### config.mk
export PLATFORM = asap7
export DESIGN_NAME = rf68000_ring_gbl_responder
export DESIGN_NICKNAME = d
export VERILOG_FILES = /design/src/rtl/nic_pkg.sv /design/src/rtl/rf68000_ring_req_fifo.sv /design/src/rtl/rf68000_ring_gbl_responder.sv
export SDC_FILE = /design/constraint.sdc
export NUM_CORES = 1
export LEC_CHECK = 0
export BUFFER_PORTS_ARGS = -buffer_cell BUFx2_ASAP7_75t_R
export CAP_MARGIN = 40
export CELL_PAD_IN_SITES_DETAIL_PLACEMENT = 0
export CELL_PAD_IN_SITES_GLOBAL_PLACEMENT = 2
export CORE_ASPECT_RATIO = 0.6
export CORE_UTILIZATION = 35
export CORNER = BC
export CTS_BUF_LIST = BUFx16f_ASAP7_75t_R
export CTS_CLUSTER_DIAMETER = 5
export DETAILED_ROUTE_END_ITERATION = 6
export GPL_ROUTABILITY_DRIVEN = 0
export PLACE_DENSITY_LB_ADDON = 0.1
export SETUP_SLACK_MARGIN = 50.0
export SYNTH_ARGS = -nofsm -noshare
export SYNTH_HDL_FRONTEND = slang
export SYNTH_SLANG_ARGS = --single-unit
### constraint.sdc
# times in ps, capacitances in fF
create_clock -name clk_i -period 240 [get_ports clk_i]
set_input_delay 12 -clock clk_i [delete_from_list [all_inputs] [get_ports clk_i]]
set_output_delay 12 -clock clk_i [all_outputs]
set_load 1 [all_outputs]
### src/rtl/nic_pkg.sv
// Shared NIC ring packet format, packet type codes and node ids.
// Also holds the bus FSM state type used by the global responder.
package nic_pkg;

    localparam logic TRUE  = 1'b1;
    localparam logic FALSE = 1'b0;

    localparam logic [5:0] GBL_NODE_ID = 6'd62;
    localparam logic [5:0] BCAST_ID    = 6'd63;
    localparam logic [5:0] EMPTY_ID    = 6'd0;

    typedef enum logic [4:0] {
        PT_NULL  = 5'd0,
        PT_READ  = 5'd1,
        PT_WRITE = 5'd2,
        PT_AREAD = 5'd3,
        PT_ACK   = 5'd4,
        PT_AACK  = 5'd5,
        PT_ERR   = 5'd6,
        PT_VPA   = 5'd7,
        PT_RETRY = 5'd8
    } packet_type_t;

    typedef struct packed {
        logic [5:0]   did;
        logic [5:0]   sid;
        logic [5:0]   age;
        logic         ack;
        packet_type_t typ;
        logic [7:0]   asid;
        logic [2:0]   fc;
        logic [3:0]   sel;
        logic         mmus;
        logic         ios;
        logic         iops;
        logic [31:0]  adr;
        logic [31:0]  dat;
    } packet_t;

    typedef enum logic [0:0] {
        StIdle = 1'b0,
        StBus  = 1'b1
    } bus_state_t;

    function automatic logic is_request(input packet_type_t typ);
        return (typ == PT_READ) || (typ == PT_AREAD) || (typ == PT_WRITE);
    endfunction

    function automatic logic [5:0] age_inc(input logic [5:0] age);
        return (age == 6'd63) ? age : age + 6'd1;
    endfunction

endpackage

### src/rtl/rf68000_ring_req_fifo.sv
// Synchronous packet FIFO; a pop is evaluated before a push so a full FIFO
// accepts a push in the same cycle as a pop.
module rf68000_ring_req_fifo
    import nic_pkg::*;
#(
    parameter int unsigned DEPTH = 4,
    localparam int unsigned PW = $clog2(DEPTH)
) (
    input  logic          clk,
    input  logic          rst,
    input  logic          push,
    input  packet_t       din,
    input  logic          pop,
    output packet_t       dout,
    output logic          full,
    output logic          empty,
    output logic [PW:0]   count
);

    packet_t     mem [DEPTH];
    logic [PW:0] wr_ptr;
    logic [PW:0] rd_ptr;
    logic        do_pop;
    logic        do_push;

    assign count   = wr_ptr - rd_ptr;
    assign empty   = (wr_ptr == rd_ptr);
    assign full    = (count == (PW + 1)'(DEPTH));
    assign do_pop  = pop && !empty;
    assign do_push = push && (!full || do_pop);
    assign dout    = mem[rd_ptr[PW-1:0]];

    always_ff @(posedge clk) begin
        if (rst) begin
            wr_ptr <= '0;
            rd_ptr <= '0;
        end else begin
            if (do_pop) begin
                rd_ptr <= rd_ptr + (PW + 1)'(1);
            end
            if (do_push) begin
                wr_ptr <= wr_ptr + (PW + 1)'(1);
            end
        end
    end

    always_ff @(posedge clk) begin
        if (do_push) begin
            mem[wr_ptr[PW-1:0]] <= din;
        end
    end

endmodule

### src/rtl/rf68000_ring_gbl_responder.sv
// Global-node ring responder: pulls requests off the request ring, runs them
// on the global bus and posts ACK/AACK/ERR/VPA/RETRY packets on the response ring.
module rf68000_ring_gbl_responder
    import nic_pkg::*;
#(
    parameter logic [5:0]  NODE_ID    = GBL_NODE_ID,
    parameter int unsigned FIFO_DEPTH = 4,
    parameter logic        SYNC_WRITE = 1'b1,
    parameter logic [5:0]  RETRY_AGE  = 6'd8
) (
    input  logic        clk_i,
    input  logic        rst_i,
    input  packet_t     packet_i,
    output packet_t     packet_o,
    input  packet_t     rpacket_i,
    output packet_t     rpacket_o,
    output logic        m_cyc_o,
    output logic        m_stb_o,
    output logic        m_we_o,
    output logic [3:0]  m_sel_o,
    output logic [7:0]  m_asid_o,
    output logic [2:0]  m_fc_o,
    output logic [31:0] m_adr_o,
    output logic [31:0] m_dat_o,
    output logic        m_mmus_o,
    output logic        m_ios_o,
    output logic        m_iops_o,
    input  logic        m_ack_i,
    input  logic        m_err_i,
    input  logic        m_vpa_i,
    input  logic [31:0] m_dat_i,
    output logic        busy_o
);

    localparam int unsigned PW = $clog2(FIFO_DEPTH);

    bus_state_t   state;
    packet_t      fifo_dout;
    logic         fifo_full;
    logic         fifo_empty;
    logic [PW:0]  fifo_count;
    logic         fifo_push;
    logic         fifo_pop;

    logic         accept;
    logic         bounce;
    logic         term;
    logic [11:0]  tmo;
    logic [11:0]  tmo_inc;

    packet_type_t req_typ;
    logic [5:0]   req_sid;
    logic [31:0]  req_adr;
    logic [7:0]   req_asid;
    logic         req_mmus;
    logic         req_ios;
    logic         req_iops;

    packet_t      rsp_slot;
    logic         rsp_valid;
    packet_t      retry_slot;
    logic         retry_valid;
    packet_t      rsp_pkt;
    packet_t      retry_pkt;
    packet_type_t rsp_typ;

    logic         unused_fields;
    assign unused_fields = ^{fifo_dout.did, fifo_dout.age, fifo_dout.ack, fifo_count};

    assign accept   = (packet_i.did == NODE_ID) && (packet_i.did != BCAST_ID)
                      && is_request(packet_i.typ);
    assign fifo_pop = (state == StIdle) && !fifo_empty && !rsp_valid;
    // A full FIFO still takes a request when the head leaves on the same edge.
    assign fifo_push = accept && (!fifo_full || fifo_pop);
    assign bounce    = accept && !fifo_push && (packet_i.age >= RETRY_AGE) && !retry_valid;
    assign tmo_inc   = tmo + 12'd1;
    assign term      = m_ack_i || m_err_i || m_vpa_i || tmo_inc[11];

    rf68000_ring_req_fifo #(
        .DEPTH (FIFO_DEPTH)
    ) u_fifo (
        .clk   (clk_i),
        .rst   (rst_i),
        .push  (fifo_push),
        .din   (packet_i),
        .pop   (fifo_pop),
        .dout  (fifo_dout),
        .full  (fifo_full),
        .empty (fifo_empty),
        .count (fifo_count)
    );

    always_comb begin
        if (m_ack_i) begin
            rsp_typ = (req_typ == PT_AREAD) ? PT_AACK : PT_ACK;
        end else if (m_err_i) begin
            rsp_typ = PT_ERR;
        end else if (m_vpa_i) begin
            rsp_typ = PT_VPA;
        end else begin
            rsp_typ = PT_ERR;
        end

        rsp_pkt      = '0;
        rsp_pkt.typ  = rsp_typ;
        rsp_pkt.sid  = NODE_ID;
        rsp_pkt.did  = req_sid;
        rsp_pkt.adr  = req_adr;
        rsp_pkt.dat  = (req_typ == PT_WRITE) ? 32'd0 : m_dat_i;
        rsp_pkt.asid = req_asid;
        rsp_pkt.mmus = req_mmus;
        rsp_pkt.ios  = req_ios;
        rsp_pkt.iops = req_iops;
        rsp_pkt.ack  = TRUE;

        retry_pkt     = '0;
        retry_pkt.typ = PT_RETRY;
        retry_pkt.sid = NODE_ID;
        retry_pkt.did = packet_i.sid;
        retry_pkt.adr = packet_i.adr;
        retry_pkt.ack = TRUE;
    end

    always_ff @(posedge clk_i) begin
        if (rst_i) begin
            state       <= StIdle;
            packet_o    <= '0;
            rpacket_o   <= '0;
            m_cyc_o     <= FALSE;
            m_stb_o     <= FALSE;
            m_we_o      <= FALSE;
            m_sel_o     <= '0;
            m_asid_o    <= '0;
            m_fc_o      <= '0;
            m_adr_o     <= '0;
            m_dat_o     <= '0;
            m_mmus_o    <= FALSE;
            m_ios_o     <= FALSE;
            m_iops_o    <= FALSE;
            busy_o      <= FALSE;
            tmo         <= '0;
            req_typ     <= PT_NULL;
            req_sid     <= '0;
            req_adr     <= '0;
            req_asid    <= '0;
            req_mmus    <= FALSE;
            req_ios     <= FALSE;
            req_iops    <= FALSE;
            rsp_slot    <= '0;
            rsp_valid   <= FALSE;
            retry_slot  <= '0;
            retry_valid <= FALSE;
        end else begin
            packet_o <= packet_i;
            if (fifo_push || bounce) begin
                packet_o.did <= EMPTY_ID;
            end else if (accept) begin
                packet_o.age <= age_inc(packet_i.age);
            end
            if (bounce) begin
                retry_slot  <= retry_pkt;
                retry_valid <= TRUE;
            end

            // One insertion per cycle into an empty ring slot; bus response first.
            rpacket_o <= rpacket_i;
            if (rpacket_i.did == EMPTY_ID) begin
                if (rsp_valid) begin
                    rpacket_o <= rsp_slot;
                    rsp_valid <= FALSE;
                end else if (retry_valid) begin
                    rpacket_o   <= retry_slot;
                    retry_valid <= FALSE;
                end
            end

            if (m_cyc_o && !term) begin
                tmo <= tmo_inc;
            end else begin
                tmo <= '0;
            end

            busy_o <= !fifo_empty || (state != StIdle);

            case (state)
                StIdle: begin
                    if (fifo_pop) begin
                        req_typ  <= fifo_dout.typ;
                        req_sid  <= fifo_dout.sid;
                        req_adr  <= fifo_dout.adr;
                        req_asid <= fifo_dout.asid;
                        req_mmus <= fifo_dout.mmus;
                        req_ios  <= fifo_dout.ios;
                        req_iops <= fifo_dout.iops;
                        m_cyc_o  <= TRUE;
                        m_stb_o  <= TRUE;
                        m_we_o   <= (fifo_dout.typ == PT_WRITE);
                        m_sel_o  <= fifo_dout.sel;
                        m_asid_o <= fifo_dout.asid;
                        m_fc_o   <= fifo_dout.fc;
                        m_adr_o  <= fifo_dout.adr;
                        m_dat_o  <= fifo_dout.dat;
                        m_mmus_o <= fifo_dout.mmus;
                        m_ios_o  <= fifo_dout.ios;
                        m_iops_o <= fifo_dout.iops;
                        state    <= StBus;
                    end
                end
                StBus: begin
                    if (term) begin
                        m_cyc_o  <= FALSE;
                        m_stb_o  <= FALSE;
                        m_we_o   <= FALSE;
                        m_sel_o  <= '0;
                        m_asid_o <= '0;
                        m_fc_o   <= '0;
                        m_adr_o  <= '0;
                        m_dat_o  <= '0;
                        m_mmus_o <= FALSE;
                        m_ios_o  <= FALSE;
                        m_iops_o <= FALSE;
                        if ((req_typ != PT_WRITE) || SYNC_WRITE) begin
                            rsp_slot  <= rsp_pkt;
                            rsp_valid <= TRUE;
                        end
                        state <= StIdle;
                    end
                end
                default: state <= StIdle;
            endcase
        end
    end

endmodule

Yosys cells after proc, flatten, opt, wreduce, memory -nomap -nowiden:

Memory sizes are Yosys's and may differ from the RTL's. A register that Yosys moved wholly into a read port is not among the register bits.
Index checks and enable logic that the tools add are counted.

* multiplexer cells: 50
* bitwise gates (word level): 2
* $lt $le $gt $ge: 1
* reductions and logical operators: 32
* eq/ne operators: 13
* $add $sub $neg: 5

Operators with widths (count)
* $mux W106: 3
* $mux W32: 4
* $pmux W32 S2: 2
* $eq A5 B2 Y1 const B: 5
* $mux W1: 20
* $mux W6: 3
* $mux W8: 2
* $pmux W8 S2: 1
* $add A12 B1 Y12 const B: 1
* $eq A6 B6 Y1 const B: 2
* $pmux W1 S2: 6
* $logic_and A1 B1 Y1: 11
* $logic_or A1 B1 Y1: 9
* $mux W4: 2
* $pmux W4 S2: 1
* $add A3 B1 Y3 const B: 2
* $add A6 B1 Y6 const B: 1
* $ge A6 B4 Y1 const B: 1
* $logic_not A1 Y1: 6
* $logic_not A6 Y1: 1
* $mux W2: 3
* $mux W3: 2
* $ne A6 B6 Y1 const B: 1
* $pmux W3 S2: 1
* 9 further kinds: 13

* memories kept: 1
* logic and storage cells: 168
* bits in registers: 500
* input bits: 249
* output and inout bits: 298
* memory bits (writable): 424

Memories
* u_fifo.mem: words 4, width 106, read ports 1, clocked after Yosys merged registers in 1, wr ports 1, RTL line rf68000_ring_req_fifo.sv:20 `packet_t mem [DEPTH];`

Logic depth before layout (Yosys ltp):

Gate-level depths: netlist of run 1.

* depth after elaboration: 14
* mapped depth: 8
* depth with buffers taken out: 5

Modules after synthesis:

A second synthesis of run 1 with hierarchy kept.

* cells, all modules: 4739
* area total of the unflattened synthesis: 584.862 µm²

Modules (own cells, without submodules)
* rf68000_ring_req_fifo: cells each 2541, area each 304.037 µm², instances 1, sequential area each 125.971 µm²
* rf68000_ring_gbl_responder: cells each 2198, area each 280.825 µm², instances 1, sequential area each 142.592 µm²

Worst setup path before layout of run 1:

OpenSTA, ideal clock, no wires.

* kind: register -> register
* from: reg u_fifo.wr_ptr[1]
* to: mem u_fifo.mem[1][23] (netlist bit)
* library setup time: 15.1 ps
* arrival time: 219.9 ps
* data required time: 224.9 ps
* buffers on the path: 3
* cell stages (with the launch flop): 9
* clock period less this slack: 235.0 ps
* path slack: 5.0 ps
* cells stage by stage: DFFHQNx1 XNOR2x2 AND4x1 BUFx2 OR5x1 BUFx3 BUFx4f NAND2x1 OA21x2

* longest elaborated chain between the ends: 9
* elaborated cells between the ends (all ways): 14
* classes of those cells: 1 x add/sub; 2 x eq/ne; 2 x mux; 9 x reduce/logical

RTL lines
* from (decl): RTL line rf68000_ring_req_fifo.sv:21 `logic [PW:0] wr_ptr;`
* from (signal assigned): RTL line rf68000_ring_req_fifo.sv:42 `wr_ptr <= wr_ptr + (PW + 1)'(1);`
* branches (longest 9 deep; another with $sub A3 B3 Y3)
* to (decl): RTL line rf68000_ring_req_fifo.sv:20

Several ways; the timed one is not identified.

Final worst setup path of run 1:

* from: reg u_fifo.wr_ptr[1]
* to: mem u_fifo.mem[0][52] (netlist bit)

The elaborated chain is that of the path after synthesis.

==> reports/results.ini, run 1 <==
[status]
status = complete, but fails checks
violations = negative setup slack

[synthesis]
syn_area_sq_um = 517
yosysTopAreaCellShare_pct = 49.0
ys_seq_elements = 869
yosys.area.top_type = DFFHQNx1
yosysSeqAreaShare_pct = 49.0
synth_area_leaders = DFFHQNx1 49%, OA21x2 9.2%, NAND2x1 8.1%, OA211x2 5.5%, INVx1 4.7%
netlist_instances = 3872
avgSynthCellArea_sq_um = 0.134
synth_nets = 4121
ys_types = 31
yosys_warnings = 1

[drt]
wirelength_m2_um = 8140
wl_m4_um = 1490
vias = 43600
drcViolationCount = 0
routed_wl_um = 17300
firstDrtPassIters = 5
wl_per_cell_um = 2.80
wl_m3_um = 7110
drtAntennaViolNets = 0
drt-initial-drc-count = 770
vias_per_cell = 7.05

[setup_path]
worstSetupPathType = flip-flop to flip-flop
cp-start-kind = flip-flop
crit_arrival_ps = 308
worst_setup_path_end_kind = flip-flop
critPathMaxFanout = 7
cp_data_required_time_ps = 306

[cells_and_area]
fin_cells = 6195
insertedDiodeCount = 0
nNetsFinal = 6073
drive_gt1_share_pct = 61.7
area_delta_synth_final_pct = 46.6
multiInputGateArea_sq_um = 233
num-fill-cells = 7256
regArea_sq_um = 253

[sta]
final-hold-violation-count = 0
slew_viol_final = 0
finClkSkew_ps = 10.2
rsz0062_at_grt = true
fin_crit_sh_pct = 101
fmax_mhz = 4130
fin_crit_ps = 242
relSlewSlack_pct = 65.0
layout_setup_ws_ps = -2.15
finalSetupViolCount = 26
tightestPinTransition_ps = 112
setup_tns_ps = -21.3

[floorplan]
ios = 547
core.rowCount = 109
initial_utilization_pct = 35.4
die_w_um = 51.6
core_area_sq_um = 1460
die_area_sq_um = 1640
die_h_um = 31.8

[global_routing]
overflow = 0
grt_usage_pct = 11.6
grt_first_pass_wirelength_um = 23100
grt_max_degree = 55
grt_pass1_vias = 36400

[power]
power_leakage_nw = 586
pwr_density_cell_nw_per_um2 = 26000
peakVddDrop_v = 0.0114

[clock_network]
h-tree-depth = 3
cts-root-buf = BUFx16f
clk_path_buf_depth = 3
cts_tree = done
path_clk_slew_ps = 9
cts_made_buffers = 114
clock-sinks = 869
clk_latency_ps = 78

[placement]
dp_hpwl_um = 10800
post-place-ws_ps = 1.15
place_inst = 4563
io_buffers = 546

[run]
cap_viol_max_count = 0

[worst_hold_path]
hold_class = input pin to flip-flop

==> layer usage <==
metal / track usage, % / vias up / part of all wire [%]
M1: - / 16700 / -
M2: 31.7 / 24100 / 47
M3: 19.6 / 2293 / 41
M4: 3.62 / 561 / 8.6
M5: 2.33 / 4 / 3.4
M6: 0 / 0 / 0
M7: 0 / - / 0
==> worst paths after layout <==
check / start / to / slack, ps / depth (start not counted)
min: rpacket_i[105] / rpacket_o[105]$_SDFF_PP0_ / 6 / 6
max: u_fifo.wr_ptr[1]$_SDFFE_PP0P_ / u_fifo.mem[0][52]$_DFFE_PP_ / -2 / 7
min reg2reg: req_adr[8]$_SDFFE_PP0P_ / rsp_slot[40]$_SDFFE_PP0P_ / 35 / 1
max reg2reg: u_fifo.wr_ptr[1]$_SDFFE_PP0P_ / u_fifo.mem[0][52]$_DFFE_PP_ / -2 / 7
==> area by class of cell <==
type	instances	share of cell area [%]
tie	1	0.00577
timing repair buffer	2135	24.6
tap	273	1.05
clock buffer	133	5.63
multi-input combinational	2144	30.8
clock inverter	81	1.24
inverter	559	3.25
sequential	869	33.5
==> kinds of logic (layout without fill, tap and decap cells) <==
family | Yosys count | after routing | synth area share, %
buffers and inverters | 860 | 2908 | 9.29
DFF | 869 | 869 | 49.0
xor gates and xnor gates | 12 | 12 | 0.372
and+or+nand+nor | 961 | 963 | 16.4
other | 1 | 1 | 0.00846
AOI/OAI and AO/OA | 1169 | 1169 | 24.9
==> synth_stat cells <==
| cell type | number |
|---|---|
| DFFHQNx1 | 869 |
| INVx1 | 559 |
| NAND2x1 | 479 |
| OA21x2 | 465 |
| AND2x2 | 260 |
| BUFx2 | 258 |
| OA211x2 | 242 |
| AO21x1 | 171 |
| AO32x1 | 117 |
| AND3x1 | 63 |
| NOR2x1 | 59 |
| AOI211x1 | 51 |
| OR2x2 | 49 |
| AOI21x1 | 45 |
| OAI21x1 | 45 |
| AO221x1 | 32 |
| BUFx4f | 25 |
| OR3x1 | 20 |
| BUFx3 | 13 |
| OR4x1 | 12 |
| OR5x1 | 7 |
| XNOR2x2 | 6 |
| XOR2x2 | 6 |
| BUFx6f | 5 |
| AND4x1 | 4 |
| AND5x1 | 4 |
| NOR3x1 | 2 |
| AO31x2 | 1 |
| NAND3x1 | 1 |
| NOR2x2 | 1 |
| TIELOx1 | 1 |
==> where the power goes <==
part	internal (mW)	switching [mW]
clock network	5.24	3.05
registers	6.49	0.352
logic	2.51	2.05
==> cells in the final DEF (no fill, tap or decap), drive strengths merged, types with 6 or more instances in the layout <==
master | Yosys | routed
OA211 | 242 | 242
OR3 | 20 | 20
AND3 | 63 | 63
AOI21 | 45 | 45
NAND2 | 479 | 479
AND2 | 260 | 261
OAI21 | 45 | 45
CKINVDC | 0 | 11
XNOR2 | 6 | 6
OR5 | 7 | 7
OR2 | 49 | 49
INV | 559 | 629
DFFHQN | 869 | 869
OR4 | 12 | 12
AO21 | 171 | 171
AO32 | 117 | 117
AOI211 | 51 | 51
OA21 | 465 | 465
XOR2 | 6 | 6
BUF | 301 | 2268
NOR2 | 60 | 60
AO221 | 32 | 32
==> flip-flops by register name, summed over array words and instances (netlist names), 8 cells and up, named ones only <==
| name | flops |
|---|---|
| u_fifo.mem | 372 |
| packet_o | 106 |
| rpacket_o | 106 |
| rsp_slot | 84 |
| retry_slot | 39 |
| m_adr_o | 32 |
| m_dat_o | 32 |
| req_adr | 32 |
| tmo | 12 |
| m_asid_o | 8 |
| req_asid | 8 |
==> worst max-delay path: stages (launching register included) <==
cell and delay [ps]:
DFFHQNx2 43, XNOR2x2 28, AND4x2 16, OR5x2 46, BUFx12f 22, BUFx6f 21, BUFx4 21, OA21x2 17
==> per-stage QoR <==
stage | util [%] | power [mW] | hold slack [ps] | area [sq um]
global route | 51.9 | 20.2 | 0.208 | 758
floorplan | - | 9.50 | 11.5 | 536
finish | 51.9 | 19.7 | 6.42 | 758
global placement | 39.3 | 10.7 | 23.3 | 574
CTS | 48.8 | 19.4 | -39.8 | 712
detailed placement | 39.4 | 10.7 | 23.4 | 574
==> repair_timing <==
action,4_1_cts,5_1_grt
hold buffers,971,252
cloned,37,54
endpoints found under the setup margin,759,787
setup buffers,37,67
hold endpoints to repair,719,126
pin swaps,20,90
gates resized for setup,147,284
Power figures use the tool's default switching activity.
==> run 2: changes to the inputs <==
Settings changed: CORE_UTILIZATION 35 to 41.
Clock period 240 ps to 310 ps, I/O delays scaled along.
==> run 2 against run 1 <==
- largest cell class unchanged
- critical endpoint is now u_fifo.mem[1][78]$_DFFE_PP_
- sequential power is 24% lower
- sequential share of layout area rose by 3.5 points
- the run now ends clean
- combinational power fell by 32%
- setup slack better by 49 ps
- clock power is 32% lower
==> reports/results.ini, run 2 (synthesized netlist as in run 1, its figures left out) <==
[sta]
fin_hold_ws_ps = 4.97  ; -1.44 ps
fin_crit_ps = 263  ; +21.2 ps
rsz0062_at_grt = true
relSlewSlack_pct = 34.8  ; -30 points
finalSetupViolCount = 0  ; -100%
fin_crit_sh_pct = 84.9  ; -16 points
setup_tns_ps = 0  ; +21.3 ps
finClkSkew_ps = 13.1  ; +2.95 ps
slew_viol_final = 0  ; unchanged
fmax_mhz = 3800  ; -8.0%
final-hold-violation-count = 0  ; unchanged
tightestPinTransition_ps = 209  ; +96.6 ps

[floorplan]
initial_utilization_pct = 41.4  ; +6.0 points
core.rowCount = 101  ; -7.3%
die_h_um = 29.5  ; -7.1%
ios = 547  ; unchanged
core_area_sq_um = 1250  ; -14%
die_area_sq_um = 1410  ; -14%
die_w_um = 47.8  ; -7.3%

[cells_and_area]
nNetsFinal = 5731  ; -5.6%
final_common_cell = BUFx2
regArea_sq_um = 253  ; unchanged
num-fill-cells = 6507  ; -10%
largest_reg_flops = 372  ; unchanged
multiInputGateArea_sq_um = 216  ; -7.1%
insertedDiodeCount = 0  ; unchanged
final_cell_mix = 1677 x BUFx2, 864 x DFFHQNx1, 561 x INVx1, 472 x NAND2x1, 465 x OA21x2
drive_gt1_share_pct = 54.7  ; -7.0 points
design_area_sq_um = 686  ; -9.5%
area_delta_synth_final_pct = 32.7

[setup_path]
worst_setup_path_end_kind = flip-flop
crit_slowest_cell = DFFHQNx2
path_depth = 8  ; +1
cp-start-kind = flip-flop
rrSetupSlack_ps = 47  ; +49 ps
worstRegToRegCells = 8  ; +1
cpLargestDelayFamily = simple AND/OR/NAND/NOR gates
slowest_delay_ps = 49  ; +3 ps
path_buf_inv = 3  ; unchanged
critPathMaxFanout = 17  ; +10
crit_chain = XNOR2x2 -> AND4x2 -> BUFx3 -> OR5x2 -> BUFx6f -> BUFx4f -> NAND2x1 -> OA21x2
cp_data_required_time_ps = 369  ; +64 ps
worstSetupPathType = flip-flop to flip-flop
crit_arrival_ps = 323  ; +15 ps
reg2reg_from = u_fifo.rd_ptr[0]$_SDFFE_PP0P_
worstReg2RegEnd = u_fifo.mem[1][78]$_DFFE_PP_

[global_routing]
grt_max_degree = 94  ; +71%
overflow = 0  ; unchanged
grt_usage_pct = 12.3  ; +0.67 points
grt_first_pass_wirelength_um = 21400  ; -7.3%
grt_pass1_vias = 35300  ; -3.0%

[power]
combPwrFrac_pct = 22.1  ; -1.1 points
switching_share_pct = 28.1  ; +0.38 points
clockPowerShare_pct = 40.4  ; -1.7 points
power_leakage_nw = 475  ; -19%
pwr_density_cell_nw_per_um2 = 20300  ; -22%
peakVddDrop_v = 0.00953  ; -17%
p_int_mw = 10.0  ; -30%
netSwitchingPower_mw = 3.91  ; -28%
seqPwrFrac_pct = 37.5  ; +2.7 points

[placement]
io_buffers = 546  ; unchanged
placed_cell_area_sq_um = 553  ; -3.7%
dp_hpwl_um = 9800  ; -9.6%

[clock_network]
cts_made_buffers = 97  ; -15%
clk_latency_ps = 78  ; about the same
clk_path_buf_depth = 3  ; unchanged
h-tree-depth = 3  ; unchanged
cts-root-buf = BUFx16f
cts_tree = done
clock-sinks = 869  ; unchanged
path_clk_slew_ps = 10  ; about the same

[drt]
routed_wl_um = 15400  ; -11%
firstDrtPassIters = 7  ; +2
drt-initial-drc-count = 869  ; +13%
drcViolationCount = 0  ; unchanged
vias_per_cell = 7.11  ; +0.97%
wl_per_cell_um = 2.64  ; -5.6%
vias = 41400  ; -5.2%
drtAntennaViolNets = 0  ; unchanged

[status]
status = complete, no violations

[worst_hold_path]
whs_endpoint = rsp_slot[82]$_SDFFE_PP0P_
holdPathStages = 4  ; -2
hold_start = m_vpa_i
hold_class = input pin to flip-flop

[run]
cap_viol_max_count = 0  ; unchanged

[run 2: layout make-up]
type                            instances  area share, %
Inverter                              559           3.57
Timing Repair Buffer                 1811           20.3
Clock inverter                         72           1.45
Sequential cell                       869           37.0
Tap cell                              253           1.08
Multi-Input combinational cell       2143           31.5
Tie cell                                1        0.00638
Clock buffer                          110           5.14
[run 2: repair_timing]
action                                  in CTS  in global routing
gates resized for setup                     13                 27
pin swaps                                    3                 18
endpoints found under the setup margin     294                258
hold buffers                               936                196
endpoints found under the hold margin      669                108
setup buffers                                8                 23
cloned                                       1                  3
[run 2: layer usage]
| metal | GRT usage [%] | vias up | routed length, um |
|---|---|---|---|
| M1 | - | 16000 | - |
| M2 | 32.8 | 22600 | 6860 |
| M3 | 20.7 | 2309 | 6280 |
| M4 | 4.09 | 540 | 1570 |
| M5 | 3.21 | 2 | 651 |
| M6 | 0 | 0 | 0 |
| M7 | 0 | - | 0 |
[run 2: tightest hold or removal path, delay by kind of cell]
| family | cells | cell delay [ps] |
|---|---|---|
| AO/OA/AOI/OAI | 2 | 33 |
| buffers and inverters | 1 | 14 |
| AND/OR/NAND/NOR | 1 | 13 |
[run 2: power groups by stage]
| stage | registers (mW) | clock network (mW) | logic (mW) |
|---|---|---|---|
| after CTS | 5.23 | 5.67 | 3.01 |
| after detailed placement | 5.35 | 0 | 2.73 |
| after global placement | 5.35 | 0 | 2.72 |
| after floorplan | 5.29 | 0 | 2.03 |
| after global routing | 5.25 | 5.83 | 3.21 |
| final | 5.23 | 5.64 | 3.08 |
[run 2: worst max path at each step]
| stage | from | endpoint | slack [ps] |
|---|---|---|---|
| floorplan | u_fifo.wr_ptr[1]$_SDFFE_PP0P_ | u_fifo.mem[1][23]$_DFFE_PP_ | 75 |
| global placement | u_fifo.wr_ptr[1]$_SDFFE_PP0P_ | u_fifo.mem[0][5]$_DFFE_PP_ | 43 |
| detailed placement | tmo[0]$_SDFF_PP0_ | rsp_slot[20]$_SDFFE_PP0P_ | 41 |
| CTS | u_fifo.wr_ptr[0]$_SDFFE_PP0P_ | u_fifo.mem[2][41]$_DFFE_PP_ | 53 |
| global route | u_fifo.wr_ptr[1]$_SDFFE_PP0P_ | u_fifo.mem[1][78]$_DFFE_PP_ | 43 |
| finish | u_fifo.rd_ptr[0]$_SDFFE_PP0P_ | u_fifo.mem[1][78]$_DFFE_PP_ | 47 |
[run 2: per-stage QoR]
step / utilization, % / cells / worst slack [ps] / power (mW)
5_1_grt: 54.9 / 5818 / 43.4 / 14.3
4_1_cts: 53.5 / 5596 / 52.8 / 13.9
6_report: 54.9 / 5818 / 46.7 / 13.9
2_1_floorplan: - / 3872 / 75.0 / 7.31
3_3_place_gp: 44.3 / 4467 / 43.3 / 8.08
3_5_place_dp: 44.3 / 4469 / 41.4 / 8.08
==> run 3: changes to the inputs <==
Settings changed: CORE_UTILIZATION 41 to 35.
Clock period 310 ps to 242 ps, I/O delays scaled along.
==> run 3 against run 2 <==
- clock-buffer cell count up 28
- first-iteration DRC count up 9.7%
- critical path depth unchanged
- the run now ends with negative setup slack unresolved
==> reports/results.ini, run 3 (synthesized netlist as in run 1, its figures left out) <==
[cells_and_area]
insertedDiodeCount = 0  ; unchanged
fin_cells = 6130  ; +5.4%
largest_reg_flops = 372  ; unchanged
num-fill-cells = 7263  ; +12%
design_area_sq_um = 740  ; +7.8%
nNetsFinal = 6001  ; +4.7%
area_delta_synth_final_pct = 43.1
final_common_cell = BUFx2
final_cell_mix = 1769 x BUFx2, 865 x DFFHQNx1, 561 x INVx1, 465 x OA21x2, 251 x AND2x2
fin_util_pct = 50.7  ; -4.2 points
drive_gt1_share_pct = 60.8  ; +6.1 points

[placement]
io_buffers = 546  ; unchanged
placed_cell_area_sq_um = 573  ; +3.6%
place_inst = 4560  ; +2.0%
post-place-ws_ps = 3.79  ; -37.6 ps
dp_hpwl_um = 10700  ; +9.7%

[global_routing]
grt_pass1_vias = 36400  ; +3.2%
grt_max_degree = 66  ; -30%
overflow = 0  ; unchanged
use_m4_pct = 3.06  ; -1.0 points
grt_first_pass_wirelength_um = 22900  ; +7.0%
grt_usage_pct = 11.5  ; -0.80 points
m3_usage_pct = 19.3  ; -1.4 points
grt_busiest_layer = M2
use_m2_pct = 31.7  ; -1.1 points

[sta]
finalSetupViolCount = 1  ; +1
rsz0062_at_grt = true
slew_viol_final = 0  ; unchanged
fin_crit_ps = 243  ; -20.5 ps
fin_crit_sh_pct = 100  ; +15 points
finClkSkew_ps = 10.2  ; -2.92 ps
relSlewSlack_pct = 53.0  ; +18 points
layout_setup_ws_ps = -0.887  ; -47.5 ps
final-hold-violation-count = 0  ; unchanged
setup_tns_ps = -0.887  ; -0.887 ps
tightestPinTransition_ps = 150  ; -58.2 ps
fmax_mhz = 4120  ; +8.4%

[drt]
firstDrtPassIters = 4  ; -3
routed_wl_um = 16800  ; +9.4%
wirelength_m2_um = 8080  ; +18%
vias = 42900  ; +3.5%
wl_m4_um = 1260  ; -20%
wl_m3_um = 6870  ; +9.4%
vias_per_cell = 6.99  ; -1.7%
drt-initial-drc-count = 953  ; +9.7%
drtAntennaViolNets = 0  ; unchanged
drcViolationCount = 0  ; unchanged
wl_per_cell_um = 2.74  ; +3.9%

[setup_path]
cp-start-kind = flip-flop
critPathMaxFanout = 10  ; -7
rrSetupSlack_ps = -0.9  ; -48 ps
worstSetupPathType = flip-flop to flip-flop
startpoint = u_fifo.wr_ptr[1]$_SDFFE_PP0P_
worst_setup_path_end_kind = flip-flop
cp_data_required_time_ps = 305  ; -65 ps
crit_arrival_ps = 306  ; -17 ps
reg2reg_from = u_fifo.wr_ptr[1]$_SDFFE_PP0P_

[power]
netSwitchingPower_mw = 5.43  ; +39%
combPwrFrac_pct = 22.3  ; +0.2 points
pwr_density_cell_nw_per_um2 = 26600  ; +31%
clockPowerShare_pct = 43.2  ; +2.8 points
switching_share_pct = 27.6  ; -0.48 points
peakVddDrop_v = 0.0112  ; +18%
seqPwrFrac_pct = 34.5  ; -3.0 points
power_leakage_nw = 552  ; +16%
p_int_mw = 14.2  ; +42%

[floorplan]
initial_utilization_pct = 35.4  ; -6.0 points
ios = 547  ; unchanged
die_w_um = 51.6  ; +7.9%
core.rowCount = 109  ; +7.9%
core_area_sq_um = 1460  ; +17%
die_h_um = 31.8  ; +7.7%
die_area_sq_um = 1640  ; +16%

[status]
violations = negative setup slack
status = complete, but fails checks

[clock_network]
h-tree-depth = 3  ; unchanged
clock-sinks = 869  ; unchanged
cts_tree = done
cts_made_buffers = 117  ; +21%
clk_path_buf_depth = 3  ; unchanged
path_clk_slew_ps = 9  ; about the same
cts-root-buf = BUFx16f
clk_latency_ps = 78  ; about the same

[run]
cap_viol_max_count = 0  ; unchanged

[worst_hold_path]
hold_start = rpacket_i[100]
hold_class = input pin to flip-flop

## run 3: changes by cell type in the layout (fill, tap and decap cells not counted), sizes merged
cell and delta:
BUF +277, INV +18, CKINVDC -4, AND2 +1
## run 3: power groups by stage
stage	Sequential [mW]	Clock [mW]	Combinational [mW]
final	6.79	8.49	4.40
after global routing	6.80	8.78	4.59
after CTS	6.79	8.54	4.13
after detailed placement	6.86	0	3.54
after global placement	6.86	0	3.54
after floorplan	6.78	0	2.64
## run 3: layer usage
| metal | part of all wire, % | vias to the layer above |
|---|---|---|
| M1 | - | 16500 |
| M2 | 48 | 23600 |
| M3 | 41 | 2195 |
| M4 | 7.5 | 549 |
| M5 | 3.6 | 0 |
| M6 | 0 | 0 |
| M7 | 0 | - |
## run 3: path summary, 6_finish.rpt
path	endpoint	depth (start not counted)
min reg2reg	rsp_slot[103]$_SDFFE_PP0P_	1
max reg2reg	u_fifo.mem[2][95]$_DFFE_PP_	8
min	rpacket_o[100]$_SDFF_PP0_	6
max	u_fifo.mem[2][95]$_DFFE_PP_	8
## run 3: through the flow
step | hold WS, ps | power (mW)
floorplan | 11.6 | 9.42
detailed placement | 23.5 | 10.4
CTS | -41.4 | 19.5
global route | 0.263 | 20.2
global placement | 23.5 | 10.4
finish | 6.50 | 19.7
## run 3: repair_timing
item                                    in CTS  in global routing
pin swaps                                   17                 66
gates resized for setup                     92                152
endpoints found under the setup margin     763                750
hold endpoints to repair                   732                127
hold buffers                               970                254
setup buffers                               27                 38
cloned                                      26                 31
## run 3: worst max-delay path, stage by stage (launching register included)
cell and delay [ps]:
DFFHQNx2 43, XNOR2x2 28, AND4x1 17, OR5x2 51, BUFx6f 23, BUFx3 17, BUFx6f 16, NAND2x1 9
OA21x2 17
## run 3: area by class of cell
cell class / count / area [sq um] / share of cell area, %
flip-flops and latches: 869 / 253 / 34.3
clock buffers: 138 / 44.3 / 5.98
tie cells: 1 / 0.0437 / 0.00591
repair buffers: 2060 / 169 / 22.9
clock inverters: 86 / 9.55 / 1.29
well taps: 273 / 7.96 / 1.08
multi-input cells: 2144 / 230 / 31.2
inverters: 559 / 24.6 / 3.32
